[src/rtl/pipa_moding_gen.sv]
// rtl/pipa_moding_gen.sv - PIPA moding emulator driven by AGC PIPASW/PIPDAT strobes
module pipa_moding_gen #(
   parameter int FRAME_LEN    = 6,
   parameter int DEFAULT_PLUS = 3,
   parameter int CNT_W        = 16
) (
   input  logic             SIM_CLK,
   input  logic             SIM_RST_n,
   input  logic             PIPASW,
   input  logic             PIPDAT,
   input  logic             EN,
   input  logic [2:0]       CFG_X,
   input  logic [2:0]       CFG_Y,
   input  logic [2:0]       CFG_Z,
   output logic             PIPAXp,
   output logic             PIPAXm,
   output logic             PIPAYp,
   output logic             PIPAYm,
   output logic             PIPAZp,
   output logic             PIPAZm,
   output logic [2:0]       PHASE,
   output logic             FRAME,
   output logic [CNT_W-1:0] NETX,
   output logic [CNT_W-1:0] NETY,
   output logic [CNT_W-1:0] NETZ
);

   localparam logic [2:0]       LP_LAST = 3'(FRAME_LEN - 1);
   localparam logic [2:0]       LP_LEN  = 3'(FRAME_LEN);
   localparam logic [2:0]       LP_DEF  = 3'(DEFAULT_PLUS);
   localparam logic [CNT_W-1:0] LP_ONE  = {{(CNT_W-1){1'b0}}, 1'b1};

   // synchronizers and edge history
   logic             r_sw_s1;
   logic             r_sw_s2;
   logic             r_sw_prev;
   logic [1:0]       r_arm;
   logic             r_dat_s1;
   logic             r_dat_s2;

   // moding state
   logic [2:0]       r_phase;
   logic             r_frame;
   logic [2:0]       r_k [3];

   // registered outputs, their one-cycle history, and net counters
   logic [2:0]       r_plus;
   logic [2:0]       r_minus;
   logic [2:0]       r_plus_d;
   logic [2:0]       r_minus_d;
   logic [CNT_W-1:0] r_net [3];

   // combinational helpers
   logic             w_sw_rise;
   logic             w_adv;
   logic             w_wrap;
   logic [2:0]       w_ph_next;
   logic [2:0]       w_cfg [3];
   logic [2:0]       w_cfg_cl [3];
   logic [2:0]       w_k_eff [3];
   logic [2:0]       w_sel_plus;
   logic             w_dat_on;

   assign w_cfg[0] = CFG_X;
   assign w_cfg[1] = CFG_Y;
   assign w_cfg[2] = CFG_Z;

   // Two-flop synchronizers. r_arm keeps r_sw_prev high until the chain holds
   // only post-reset samples, so a PIPASW that is already high at reset
   // release never looks like a fresh rise.
   always_ff @(posedge SIM_CLK) begin
      if (!SIM_RST_n) begin
         r_sw_s1   <= 1'b0;
         r_sw_s2   <= 1'b0;
         r_sw_prev <= 1'b1;
         r_arm     <= 2'b00;
         r_dat_s1  <= 1'b0;
         r_dat_s2  <= 1'b0;
      end else begin
         r_sw_s1   <= PIPASW;
         r_sw_s2   <= r_sw_s1;
         r_arm     <= {r_arm[0], 1'b1};
         r_sw_prev <= r_arm[1] ? r_sw_s2 : 1'b1;
         r_dat_s1  <= PIPDAT;
         r_dat_s2  <= r_dat_s1;
      end
   end

   // Phase advance decode, next phase, and the k values in force for ph_next
   always_comb begin
      w_sw_rise = r_sw_s2 & ~r_sw_prev;
      w_adv     = EN & w_sw_rise;
      w_wrap    = w_adv & (r_phase == LP_LAST);
      w_ph_next = r_phase;
      if (w_adv) begin
         w_ph_next = w_wrap ? 3'd0 : r_phase + 3'd1;
      end
      w_dat_on  = EN & r_dat_s2;
      for (int a = 0; a < 3; a++) begin
         w_cfg_cl[a]   = (w_cfg[a] > LP_LEN) ? LP_LEN : w_cfg[a];
         // At a wrap the freshly loaded k already governs phase 0.
         w_k_eff[a]    = w_wrap ? w_cfg_cl[a] : r_k[a];
         w_sel_plus[a] = (w_ph_next < w_k_eff[a]);
      end
   end

   // Phase counter, frame pulse and active-config load at the wrap
   always_ff @(posedge SIM_CLK) begin
      if (!SIM_RST_n) begin
         r_phase <= 3'd0;
         r_frame <= 1'b0;
         for (int a = 0; a < 3; a++) begin
            r_k[a] <= LP_DEF;
         end
      end else begin
         r_phase <= w_ph_next;
         r_frame <= w_wrap;
         if (w_wrap) begin
            for (int a = 0; a < 3; a++) begin
               r_k[a] <= w_cfg_cl[a];
            end
         end
      end
   end

   // Output register: selection uses ph_next so a coincident PIPASW rise
   // never leaves an old-phase sliver on the opposite-sign line.
   always_ff @(posedge SIM_CLK) begin
      if (!SIM_RST_n) begin
         r_plus  <= 3'b000;
         r_minus <= 3'b000;
      end else begin
         r_plus  <= {3{w_dat_on}} &  w_sel_plus;
         r_minus <= {3{w_dat_on}} & ~w_sel_plus;
      end
   end

   // Net counters step on each rising edge of the registered outputs
   always_ff @(posedge SIM_CLK) begin
      if (!SIM_RST_n) begin
         r_plus_d  <= 3'b000;
         r_minus_d <= 3'b000;
         for (int a = 0; a < 3; a++) begin
            r_net[a] <= '0;
         end
      end else begin
         r_plus_d  <= r_plus;
         r_minus_d <= r_minus;
         for (int a = 0; a < 3; a++) begin
            if (r_plus[a] & ~r_plus_d[a]) begin
               r_net[a] <= r_net[a] + LP_ONE;
            end else if (r_minus[a] & ~r_minus_d[a]) begin
               r_net[a] <= r_net[a] - LP_ONE;
            end
         end
      end
   end

   assign PIPAXp = r_plus[0];
   assign PIPAXm = r_minus[0];
   assign PIPAYp = r_plus[1];
   assign PIPAYm = r_minus[1];
   assign PIPAZp = r_plus[2];
   assign PIPAZm = r_minus[2];
   assign PHASE  = r_phase;
   assign FRAME  = r_frame;
   assign NETX   = r_net[0];
   assign NETY   = r_net[1];
   assign NETZ   = r_net[2];

endmodule
[config.mk]
export PLATFORM = ihp-sg13g2
export DESIGN_NAME = pipa_moding_gen
export DESIGN_NICKNAME = d
export VERILOG_FILES = /design/src/rtl/pipa_moding_gen.sv
export SDC_FILE = /design/constraint.sdc
export NUM_CORES = 1
export LEC_CHECK = 0
export ABC_AREA = 1
export BUFFER_PORTS_ARGS = -buffer_cell sg13g2_buf_4
export CORE_ASPECT_RATIO = 0.8
export CORE_MARGIN = 22
export CORE_UTILIZATION = 45
export DETAILED_ROUTE_END_ITERATION = 6
export PLACE_DENSITY = 0.73
export SYNTH_ARGS = -nofsm -noshare
export SYNTH_HDL_FRONTEND = slang
export SYNTH_SLANG_ARGS = --single-unit
[constraint.sdc]
create_clock -name SIM_CLK -period 2.07 [get_ports SIM_CLK]
set_input_delay 0 -clock SIM_CLK [delete_from_list [all_inputs] [get_ports SIM_CLK]]
set_output_delay 0 -clock SIM_CLK [all_outputs]
set_load 0.1 [all_outputs]
==> results.md, run 1 <==
* Outcome: finished with violations
* Failing checks: max-fanout violations
* HP Class: in -> reg
* Max-fanout violation count at 1
* RR Startpoint: r_minus[0]$_SDFF_PN0_
* Wl on Metal2 at 9.42 mm
* Global-route wire length before repair at 26.5 mm
* Htree depth at 4
* Maximum clock frequency at 524 MHz
* Largest net degree at the start of global routing at 17
* Flop-to-flop setup slack at 0.16 ns
* Clock sinks at 80
* Detail Placement HPWL at 12.8 mm
* Worst slew pin tran at 0.297 ns
* Vias in the first global route at 4349
* Post-Synthesis Cells at 663
* Nets at 884
* Crit Path Class: reg -> reg
* Worst r2r dst: r_net[0][15]$_SDFFCE_PN0P_
* Die footprint at 34000 um2
* Initial DRT Pass Iterations at 4
* Peak VDD IR at 4.19 mV
* Sequential-to-total area share from yosys stat at 44.4%
* Root buffer cell: buf_8
* Post-synth top area share at 44.4%
* Metal3 wire len at 6.95 mm
* Area post-placement at 10400 um2
* Core Rows at 32
* Maximum clock insertion buffer count at 2
* Reg2reg path depth at 23
* Sw Pwr at 810 uW
* DRC viols at 0
* Internal at 3470 uW
* Post-Layout Cell Count at 882
* Metal4 WL at 516 um
* Lkg Pwr at 0.524 uW
* Placer Congestion at 0.497
* Num CTS Buffers at 17
* Most numerous cell in the Yosys netlist: inv_1
* Flops & latches, synth at 80
* Synth unique cells at 31
* RSZ-0062 raised after global routing: true
* Crit path required time at 2.25 ns
* Combinational fraction of design power at 8.4%
* Routed Wire Length at 16.9 mm
* Routed WL per cell at 19.2 um
* Vias post-DR at 4564
* Final Util at 62.0%
* Hold_ws at 0.0192 ns
* Crit path time final at 1.91 ns
* Setup violators final at 0
* Worst-path clk slew at 0.03 ns
* Tapcell count at 0
* Core area at 18900 um2
* Max cap viols at 0
* Worst Setup EP: r_net[0][15]$_SDFFCE_PN0P_
* Chip height at 169 um
* Port bufs at 71
* Syn Std Cell Area at 8830 um2
* Share of layout cells above drive strength 1 at 18.8%
* Vias/cell at 5.17
* Count of warnings emitted by yosys at 1
* Starting DRT DRC Count at 275
* Hold Violations, Final at 0
* Tcrit/Tclk final at 92.2%
* # diodes at 0
* Crit Path Max Fanout at 8
* Post-Place Cells at 818
* Critical path arrival at 2.08 ns
* Startpoint of the worst hold path: CFG_Z[2]
* Prevailing post-synth register cell: dfrbpq_1
* Area Overhead vs Synth at 32.9%
* Setup Skew at 0.00552 ns
* CTS tree: built
* Tot Pwr at 4280 uW
* Area leader, netlist: dfrbpq_1
* Antenna violations before repair at 0
* GRT Overall Usage at 6.65%
* Antenna-violating nets left at 0
* Crit end category: register
* Initial core utilization at 46.7%
* Synth area leaders: dfrbpq_1 44%, o21ai_1 8.6%, nand2_1 7.0%
* Post-synth top cells: 109 x inv_1, 85 x nand2_1, 84 x o21ai_1
* Final Max Tran Viols at 0
* Syn_area_per_cell at 13.3 um2
* Clk pwr share at 41.1%
* Worst skew pair latency at 0.30 ns
* CP startpoint kind: register
* Flop pwr share at 50.5%
* IO Pins at 72
* Crit path from: r_minus[0]$_SDFF_PN0_
* Post-route cell area at 11700 um2
* Switching portion of total power at 18.9%
* Die Span X at 201 um
* Total gr overflow at 0
* Power Density at 364 nW/um2
* Relative slew margins at 88.2%
## worst min-delay path by stage
| stage | to | slack [ns] | cells past startpoint |
|---|---|---|---|
| after detailed placement | r_dat_s1$_SDFF_PN0_ | 0.15 | 3 |
| after global placement | r_dat_s1$_SDFF_PN0_ | 0.15 | 3 |
| final | r_k[0][8]$_SDFFCE_PN0P_ | 0.02 | 4 |
| after floorplan | r_arm[0]$_DFF_P_ | 0.03 | 0 |
| after CTS | r_k[0][8]$_SDFFCE_PN0P_ | 0.01 | 4 |
| after global routing | r_k[0][8]$_SDFFCE_PN0P_ | 0.03 | 4 |
## per-stage QoR
step / setup slack, ns / setup TNS (ns)
final: 0.162 / 0
after global routing: -0.0173 / -0.0305
after CTS: 0.0897 / 0
after detailed placement: 0.102 / 0
after global placement: 0.195 / 0
after floorplan: 0.0177 / 0
## layout make-up
cell class,instances,area [um2]
clock buffer,31,851
fill,1020,7190
inverter,116,660
multi-input combinational,444,4100
sequential,80,3930
tie,80,581
timing repair buffer,131,1620
## state kept, by name, summed over array words and instances (netlist names)
register,flops
r_sw_s2,1
FRAME,1
r_dat_s1,1
r_plus,3
r_minus,3
r_dat_s2,1
r_sw_s1,1
r_sw_prev,1
r_net,48
r_arm,2
PHASE,3
r_minus_d,3
r_k,9
r_plus_d,3
## power by group through the flow
| stage | clock network [uW] | logic [uW] | registers, uW |
|---|---|---|---|
| 6_report | 1760 | 358 | 2160 |
| 5_1_grt | 1850 | 385 | 2160 |
| 4_1_cts | 1800 | 354 | 2160 |
| 3_5_place_dp | 0 | 340 | 2180 |
| 3_3_place_gp | 0 | 335 | 2180 |
| 2_1_floorplan | 0 | 118 | 2300 |
## cells by family after synthesis
group | Yosys count | synth area share (%)
buffers and inverters | 138 | 9.70
AND/OR/NAND/NOR | 267 | 25.1
AO/OA/AOI/OAI | 145 | 15.5
XOR/XNOR | 32 | 5.26
flip-flops | 80 | 44.4
other | 1 | 0.0822
## metal layers
metal   part of all wire (%)  global-route usage (%)
Metal5                  0.11                       0
Metal4                   3.1                       0
Metal3                    41                    10.1
Metal2                    56                    17.3
## layout by cell type, fill, tap and decap left out, types with 21 or more instances in the layout
cell type	n
o21ai_1	84
nand2_2	24
nor2_1	76
nand3_1	33
dfrbpq_1	72
a21oi_1	40
nor2_2	21
buf_4	71
xnor2_1	26
nand2_1	81
tiehi	80
buf_1	59
inv_1	102
## what timing repair did
action                     in CTS  in global routing
setup buffers                   0                 23
hold endpoints to repair       15                  0
hold buffers                   11                  0
setup endpoints to repair       0                  9
resized for setup               0                 28
## worst max-delay path: stages (launching register included)
cell,delay [ns]
dfrbpq_2,0.19
inv_2,0.03
nor2_2,0.06
nand3_1,0.12
buf_8,0.12
buf_8,0.08
nor2_2,0.05
inv_2,0.04
nand2_2,0.04
nand4_1,0.11
nand2_2,0.06
nand3_1,0.11
nand2_2,0.08
nand2_2,0.05
nand2_2,0.05
nand3_1,0.09
nand2_2,0.06
nand3_1,0.09
nand2_2,0.06
nand3_1,0.09
nand2_1,0.06
nand2b_1,0.06
nand3_1,0.04
nand2_1,0.05
(Power assumes the default switching activity.)
==> run 2, diff against run 1 <==
==> constraint.sdc (replaced) <==
create_clock -name SIM_CLK -period 2.07 [get_ports SIM_CLK]
set_input_delay 0.3105 -clock SIM_CLK [delete_from_list [all_inputs] [get_ports SIM_CLK]]
set_output_delay 0.3105 -clock SIM_CLK [all_outputs]
set_load 0.1 [all_outputs]
==> run 2 against run 1 <==
  * The run still ends with max-fanout violations unresolved
  * Die area unchanged
  * Non-clock buffer count up 28
  * First-iteration DRC count down 19%
  * Design area up 0.48%
  * Setup slack worse by 0.11 ns
  * Wire length up 2.5%
  * Critical endpoint is now r_net[2][5]$_DFFE_PP_
  * Clock-buffer cell count unchanged
  * Register-to-register slack worse by 0.11 ns
==> results.md, run 2 (same netlist as run 1, synthesis figures left out) <==
* Outcome: finished with violations (unchanged)
* Failing checks: max-fanout violations (unchanged)
* Total gr overflow at 0 (unchanged)
* Maximum clock frequency at 495 MHz (was 524 MHz)
* CP cell instances: nand2_2 > nor2_2 > inv_2 > nor2_2 > nand2_2 > buf_1 > buf_1 > buf_1 > buf_1 > buf_1 > buf_1 > buf_1 > buf_1 > buf_1 > buf_1 > buf_1 > buf_1 > buf_1 > buf_1 > buf_1 > buf_1 > xnor2_1 > a22oi_1 > a21oi_1 (was inv_2 > nor2_2 > nand3_1 > buf_8 > buf_8 > nor2_2 > inv_2 > nand2_2 > nand4_1 > nand2_2 > nand3_1 > nand2_2 > nand2_2 > nand2_2 > nand3_1 > nand2_2 > nand3_1 > nand2_2 > nand3_1 > nand2_1 > nand2b_1 > nand3_1 > nand2_1)
* Fin Setup TNS at 0 ns (unchanged)
* Tapcell count at 0 (unchanged)
* Nets at 912 (was 884)
* Routed Wire Length at 17.3 mm (was 16.9 mm)
* Max reg flops at 48 (unchanged)
* Crit Path Max Fanout at 4 (was 8)
* Worst path bufs/invs at 17 (was 4)
* Commonest non-fill, non-tap cells in the layout: 106 x inv_1, 99 x buf_1, 84 x o21ai_1, 82 x nand2_1, 80 x tiehi (was 102 x inv_1, 84 x o21ai_1, 81 x nand2_1, 80 x tiehi, 76 x nor2_1)
* Crit end category: register (unchanged)
* Initial core utilization at 46.7% (unchanged)
* Share of layout cells above drive strength 1 at 17.1% (was 18.8%)
* Commonest non-fill, non-tap cell in the layout: inv_1 (unchanged)
* Final Max Tran Viols at 0 (unchanged)
* CTS tree: built (unchanged)
* Starting DRT DRC Count at 224 (was 275)
* Max cap viols at 0 (unchanged)
* Antenna violations before repair at 0 (unchanged)
* Core area at 18900 um2 (unchanged)
* Critical path arrival at 2.19 ns (was 2.08 ns)
* Worst slew pin tran at 0.298 ns (was 0.297 ns)
* Port bufs at 71 (unchanged)
* Relative slew margins at 88.1% (was 88.2%)
* Crit path time final at 2.02 ns (was 1.91 ns)
* Vias post-DR at 4696 (was 4564)
* Top reg by flops: r_net (unchanged)
* Setup violators final at 0 (unchanged)
* Largest net degree at the start of global routing at 17 (unchanged)
* Power Density at 362 nW/um2 (was 364 nW/um2)
* RSZ-0062 raised after global routing: true (unchanged)
* Worst-path clk slew at 0.03 ns (about the same)
* Chip height at 169 um (unchanged)
* Crit Path Class: reg -> reg (unchanged)
* Post-route cell area at 11800 um2 (was 11700 um2)
* Htree depth at 4 (unchanged)
* Hold Violations, Final at 0 (unchanged)
* # diodes at 0 (unchanged)
* Worst path most repeated cell: buf_1 (was nand2_2)
* Max incr delay on CP at 0.20 ns (was 0.19 ns)
* Placer Congestion at 0.502 (was 0.497)
* Critical path depth at 24 (was 23)
* GRT Overall Usage at 6.78% (was 6.65%)
* HP Class: in -> reg (unchanged)
* Initial DRT Pass Iterations at 4 (unchanged)
* Max-fanout violation count at 1 (unchanged)
* Die footprint at 34000 um2 (unchanged)
* Worst skew pair latency at 0.30 ns (about the same)
* Antenna-violating nets left at 0 (unchanged)
* Maximum clock insertion buffer count at 2 (unchanged)
* Fill count at 1005 (was 1020)
* Hold depth at 3 (was 4)
* Global-route wire length before repair at 26.9 mm (was 26.5 mm)
* Vias/cell at 5.16 (was 5.17)
* Lkg Pwr at 0.522 uW (was 0.524 uW)
* Num CTS Buffers at 17 (unchanged)
* Reg area at 3930 um2 (about the same)
* Peak VDD IR at 9.36 mV (was 4.19 mV)
* Tcrit/Tclk final at 97.7% (was 92.2%)
* Setup Skew at 0.00513 ns (was 0.00552 ns)
* Crit path required time at 2.24 ns (was 2.25 ns)
* Reg2reg path depth at 24 (was 23)
* CP startpoint kind: register (unchanged)
* Root buffer cell: buf_8 (unchanged)
* Area post-placement at 10500 um2 (was 10400 um2)
* Biggest regs: r_net x48, r_k x9 (unchanged)
* DRC viols at 0 (unchanged)
* Cell family with most CP delay: buffers and inverters (was simple AND/OR/NAND/NOR gates)
* Vias in the first global route at 4446 (was 4349)
* Routed WL per cell at 19.0 um (was 19.2 um)
* Area of the multi-input gates at 4090 um2 (was 4100 um2)
* Area Overhead vs Synth at 33.6% (was 32.9%)
* IO Pins at 72 (unchanged)
* Clock sinks at 80 (unchanged)
* Tot Pwr at 4270 uW (was 4280 uW)
* CP max stage cell: dfrbpq_2 (unchanged)
* Detail Placement HPWL at 12.9 mm (was 12.8 mm)
* Die Span X at 201 um (unchanged)
* Core Rows at 32 (unchanged)
## run 2: layer usage
metal	wire length, um	up-vias	share of wire [%]	track usage, %
Metal5	25	-	0.14	0
Metal4	713	2	4.1	0.118
Metal3	7150	133	41	10.2
Metal2	9450	2004	54	17.6
Metal1	-	2557	-	-
## run 2: cell type report
cell class | count | area share [%]
clock buffers | 31 | 7.21
inverters | 116 | 5.54
multi-input cells | 444 | 34.6
flip-flops and latches | 80 | 33.3
tie cells | 80 | 4.92
repair buffers | 159 | 14.4
## run 2: stage by stage
stage / hold slack [ns] / std cells / utilization [%] / worst slack (ns)
finish: 0.161 / 910 / 62.3 / 0.0478
floorplan: 0.241 / 742 / - / 0.0177
CTS: 0.146 / 852 / 59.8 / 0.101
global route: 0.145 / 910 / 62.3 / -0.0796
detailed placement: 0.243 / 821 / 55.3 / 0.0103
global placement: 0.244 / 821 / 55.3 / 0.0676
## run 2: worst reg2reg max path, stage delays in order (launching register included)
cell and delay [ns]:
dfrbpq_2 0.20, nand2_2 0.08, nor2_2 0.07, inv_2 0.05, nor2_2 0.08, nand2_2 0.06, buf_1 0.08, buf_1 0.06
buf_1 0.06, buf_1 0.07, buf_1 0.06, buf_1 0.06, buf_1 0.07, buf_1 0.06, buf_1 0.06, buf_1 0.07
buf_1 0.08, buf_1 0.08, buf_1 0.08, buf_1 0.06, buf_1 0.06, buf_1 0.08, xnor2_1 0.09, a22oi_1 0.09
a21oi_1 0.08
## run 2: worst paths after layout
check	slack, ns	start	to
hold reg to reg	0.25	r_sw_s1$_SDFF_PN0_	r_sw_s2$_SDFF_PN0_
setup / recovery	0.05	r_net[2][0]$_DFFE_PP_	r_net[2][5]$_DFFE_PP_
hold / removal	0.16	PIPDAT	r_dat_s1$_SDFF_PN0_
setup reg to reg	0.05	r_net[2][0]$_DFFE_PP_	r_net[2][5]$_DFFE_PP_
## run 2: report_power, final
| group | switching (uW) | total, uW | internal (uW) |
|---|---|---|---|
| sequential | 32.7 | 2160 | 2130 |
| clock | 533 | 1760 | 1230 |
| combinational | 250 | 346 | 96.2 |
| total | 815 | 4270 | 3460 |
## run 2: repair_timing
action                     4_1_cts  5_1_grt
resized for setup                0       15
setup endpoints to repair        0        6
hold buffers                     0        0
setup buffers                    0       59
==> run 3, diff against run 2 <==
- CORE_UTILIZATION: 45 -> 58
- MAX_ROUTING_LAYER: default -> Metal4
- PLACE_DENSITY: 0.73 -> 0.89
==> run 3 against run 2 <==
  * The flow still finishes with violations (max-fanout violations)
  * Clock-buffer cell count did not move
  * Register-to-register slack improved by 0.04 ns
  * Sequential power barely moved
  * Clock power fell by 38%
  * Die area fell by 17%
  * Wire length fell by 2.1%
  * Largest cell class unchanged
==> results.md, run 3 (same netlist as run 1, synthesis figures left out) <==
* Outcome: finished with violations (unchanged)
* Failing checks: max-fanout violations (unchanged)
* Vias post-DR at 4680 (was 4696)
* Initial core utilization at 58.5% (was 46.7%)
* Worst slew pin tran at 0.296 ns (was 0.298 ns)
* Internal at 2880 uW (was 3460 uW)
* Crit path time final at 1.98 ns (was 2.02 ns)
* GRT Overall Usage at 11.0% (was 6.78%)
* # diodes at 0 (unchanged)
* Post-Layout Cell Count at 873 (was 910)
* Die footprint at 28100 um2 (was 34000 um2)
* Hold depth at 3 (unchanged)
* Top reg by flops: r_net (unchanged)
* Global-route wire length before repair at 26.2 mm (was 26.9 mm)
* Final Util at 73.9% (was 62.3%)
* Clock sinks at 80 (unchanged)
* Flop pwr share at 60.1% (was 50.6%)
* Crit end category: register (unchanged)
* Maximum clock insertion buffer count at 2 (unchanged)
* Antenna violations before repair at 0 (unchanged)
* Hold_buf cts at 0 (unchanged)
* Total gr overflow at 0 (unchanged)
* IO Pins at 72 (unchanged)
* DRC viols at 0 (unchanged)
* Critical path arrival at 2.18 ns (was 2.19 ns)
* Core Rows at 29 (was 32)
* Power Density at 322 nW/um2 (was 362 nW/um2)
* Crit Path Max Fanout at 6 (was 4)
* Peak VDD IR at 5.66 mV (was 9.36 mV)
* Vias in the first global route at 4402 (was 4446)
* Flop-to-flop setup slack at 0.09 ns (was 0.05 ns)
* Worst r2r dst: r_net[1][6]$_SDFFCE_PN0P_ (was r_net[2][5]$_DFFE_PP_)
* Maximum clock frequency at 504 MHz (was 495 MHz)
* Setup violators final at 0 (unchanged)
* Tot Pwr at 3590 uW (was 4270 uW)
* Commonest non-fill, non-tap cell in the layout: inv_1 (unchanged)
* Largest net degree at the start of global routing at 17 (unchanged)
* Combinational fraction of design power at 9.6% (was 8.1%)
* RR Startpoint: r_plus[1]$_SDFF_PN0_ (was r_net[2][0]$_DFFE_PP_)
* Vias/cell at 5.36 (was 5.16)
* Area Overhead vs Synth at 26.3% (was 33.6%)
* Die Span X at 182 um (was 201 um)
* Final Max Tran Viols at 0 (unchanged)
* Max reg flops at 48 (unchanged)
* Fin Setup TNS at 0 ns (unchanged)
* Chip height at 154 um (was 169 um)
* Nets at 875 (was 912)
* Starting DRT DRC Count at 224 (unchanged)
* Pre-CTS setup slack at -0.00393 ns (was 0.0103 ns)
* RSZ-0062 raised after global routing: true (unchanged)
* Reg2reg path depth at 21 (was 24)
* Worst skew pair latency at 0.33 ns (was 0.30 ns)
* Commonest non-fill, non-tap cells in the layout: 104 x inv_1, 84 x o21ai_1, 83 x nand2_1, 80 x tiehi, 77 x nor2_1 (was 106 x inv_1, 99 x buf_1, 84 x o21ai_1, 82 x nand2_1, 80 x tiehi)
* Fill count at 701 (was 1005)
* HP Class: in -> reg (unchanged)
* Worst Setup Slack, final at 0.0869 ns (was 0.0478 ns)
* CP startpoint kind: register (unchanged)
* Antenna-violating nets left at 0 (unchanged)
* Lkg Pwr at 0.317 uW (was 0.522 uW)
* Setup Skew at 0.00608 ns (was 0.00513 ns)
* Share of layout cells above drive strength 1 at 17.9% (was 17.1%)
* Port bufs at 71 (unchanged)
* Switching portion of total power at 19.9% (was 19.1%)
* Sw Pwr at 713 uW (was 815 uW)
* Crit Path Class: reg -> reg (unchanged)
* Num CTS Buffers at 17 (unchanged)
* Htree depth at 4 (unchanged)
* Detail Placement HPWL at 12.7 mm (was 12.9 mm)
* Placer Congestion at 0.636 (was 0.502)
* Worst-path clk slew at 0.03 ns (about the same)
* Max cap viols at 0 (unchanged)
* Core area at 15100 um2 (was 18900 um2)
* Routed Wire Length at 17.0 mm (was 17.3 mm)
* Reg area at 3930 um2 (unchanged)
* Post-Place Cells at 818 (was 821)
* Initial DRT Pass Iterations at 4 (unchanged)
* Clk pwr share at 30.3% (was 41.3%)
* Area of the multi-input gates at 4080 um2 (was 4090 um2)
* Hold Violations, Final at 0 (unchanged)
* Max-fanout violation count at 1 (unchanged)
* Relative slew margins at 88.2% (was 88.1%)
* Worst hold endpoint: r_sw_s1$_SDFF_PN0_ (was r_dat_s1$_SDFF_PN0_)
* Startpoint of the worst hold path: PIPASW (was PIPDAT)
* CTS tree: built (unchanged)
* Crit path required time at 2.27 ns (was 2.24 ns)
* Routed WL per cell at 19.4 um (was 19.0 um)
* Tapcell count at 0 (unchanged)
* Root buffer cell: buf_4 (was buf_8)
* Tcrit/Tclk final at 95.8% (was 97.7%)
* Biggest regs: r_net x48, r_k x9 (unchanged)
## run 3: cell types whose count changed in the layout (fill, tap and decap cells not counted), sizes merged
cell	change
buf	-37
## run 3: worst max path at each step
stage                     startpoint                         end  slack [ns]
2_1_floorplan  r_minus[1]$_SDFF_PN0_  r_net[1][15]$_SDFFCE_PN0P_        0.02
6_report        r_plus[1]$_SDFF_PN0_   r_net[1][6]$_SDFFCE_PN0P_        0.09
3_3_place_gp               SIM_RST_n  r_net[0][15]$_SDFFCE_PN0P_        0.11
3_5_place_dp               SIM_RST_n  r_net[1][15]$_SDFFCE_PN0P_      -0.004
5_1_grt        r_minus[1]$_SDFF_PN0_   r_net[1][6]$_SDFFCE_PN0P_       -0.09
4_1_cts        r_net[2][1]$_DFFE_PP_      r_net[2][15]$_DFFE_PP_        0.13
## run 3: routing by layer
layer	part of all wire [%]	wire length, um	global-route usage (%)
Metal2	55	9270	21.3
Metal3	40	6750	11.3
Metal4	5.6	952	0.342
Metal5	0	0	-
## run 3: final cells by class
type	count	share of cell area, %
Multi-Input combinational cell	444	36.6
Tie cell	80	5.21
Inverter	116	5.89
Sequential cell	80	35.2
Timing Repair Buffer	122	12.6
Clock buffer	31	4.42
## run 3: power by group through the flow
stage	Sequential, uW	Combinational [uW]	Clock, uW
2_1_floorplan	2300	118	0
3_3_place_gp	2180	332	0
3_5_place_dp	2180	339	0
4_1_cts	2160	340	1110
5_1_grt	2160	369	1170
6_report	2160	344	1090
## run 3: timing repair
item | 4_1_cts | 5_1_grt
endpoints found under the setup margin | 0 | 4
gates resized for setup | 0 | 16
setup buffers | 0 | 25
endpoints found under the hold margin | 0 | 0
## run 3: worst max-delay path, cell delays in order (launching register included)
cell and delay, ns:
dfrbpq_1 0.20, nand2_1 0.06, nor2b_2 0.17, nor2_1 0.12, nor2_2 0.09, nand2_2 0.07, nand2_2 0.07, nand3_1 0.11
buf_1 0.10, buf_1 0.08, buf_1 0.07, buf_1 0.07, buf_1 0.06, buf_1 0.06, buf_1 0.06, buf_1 0.06
buf_1 0.06, buf_1 0.07, and2_1 0.08, a21oi_1 0.07, o21ai_1 0.07, o21ai_1 0.04
## run 3: metrics by stage
step / hold slack, ns / instance area (um2)
final: 0.127 / 11200
after global placement: 0.243 / 10400
after floorplan: 0.241 / 9410
after global routing: 0.0960 / 11200
after detailed placement: 0.243 / 10400
after CTS: 0.112 / 10900
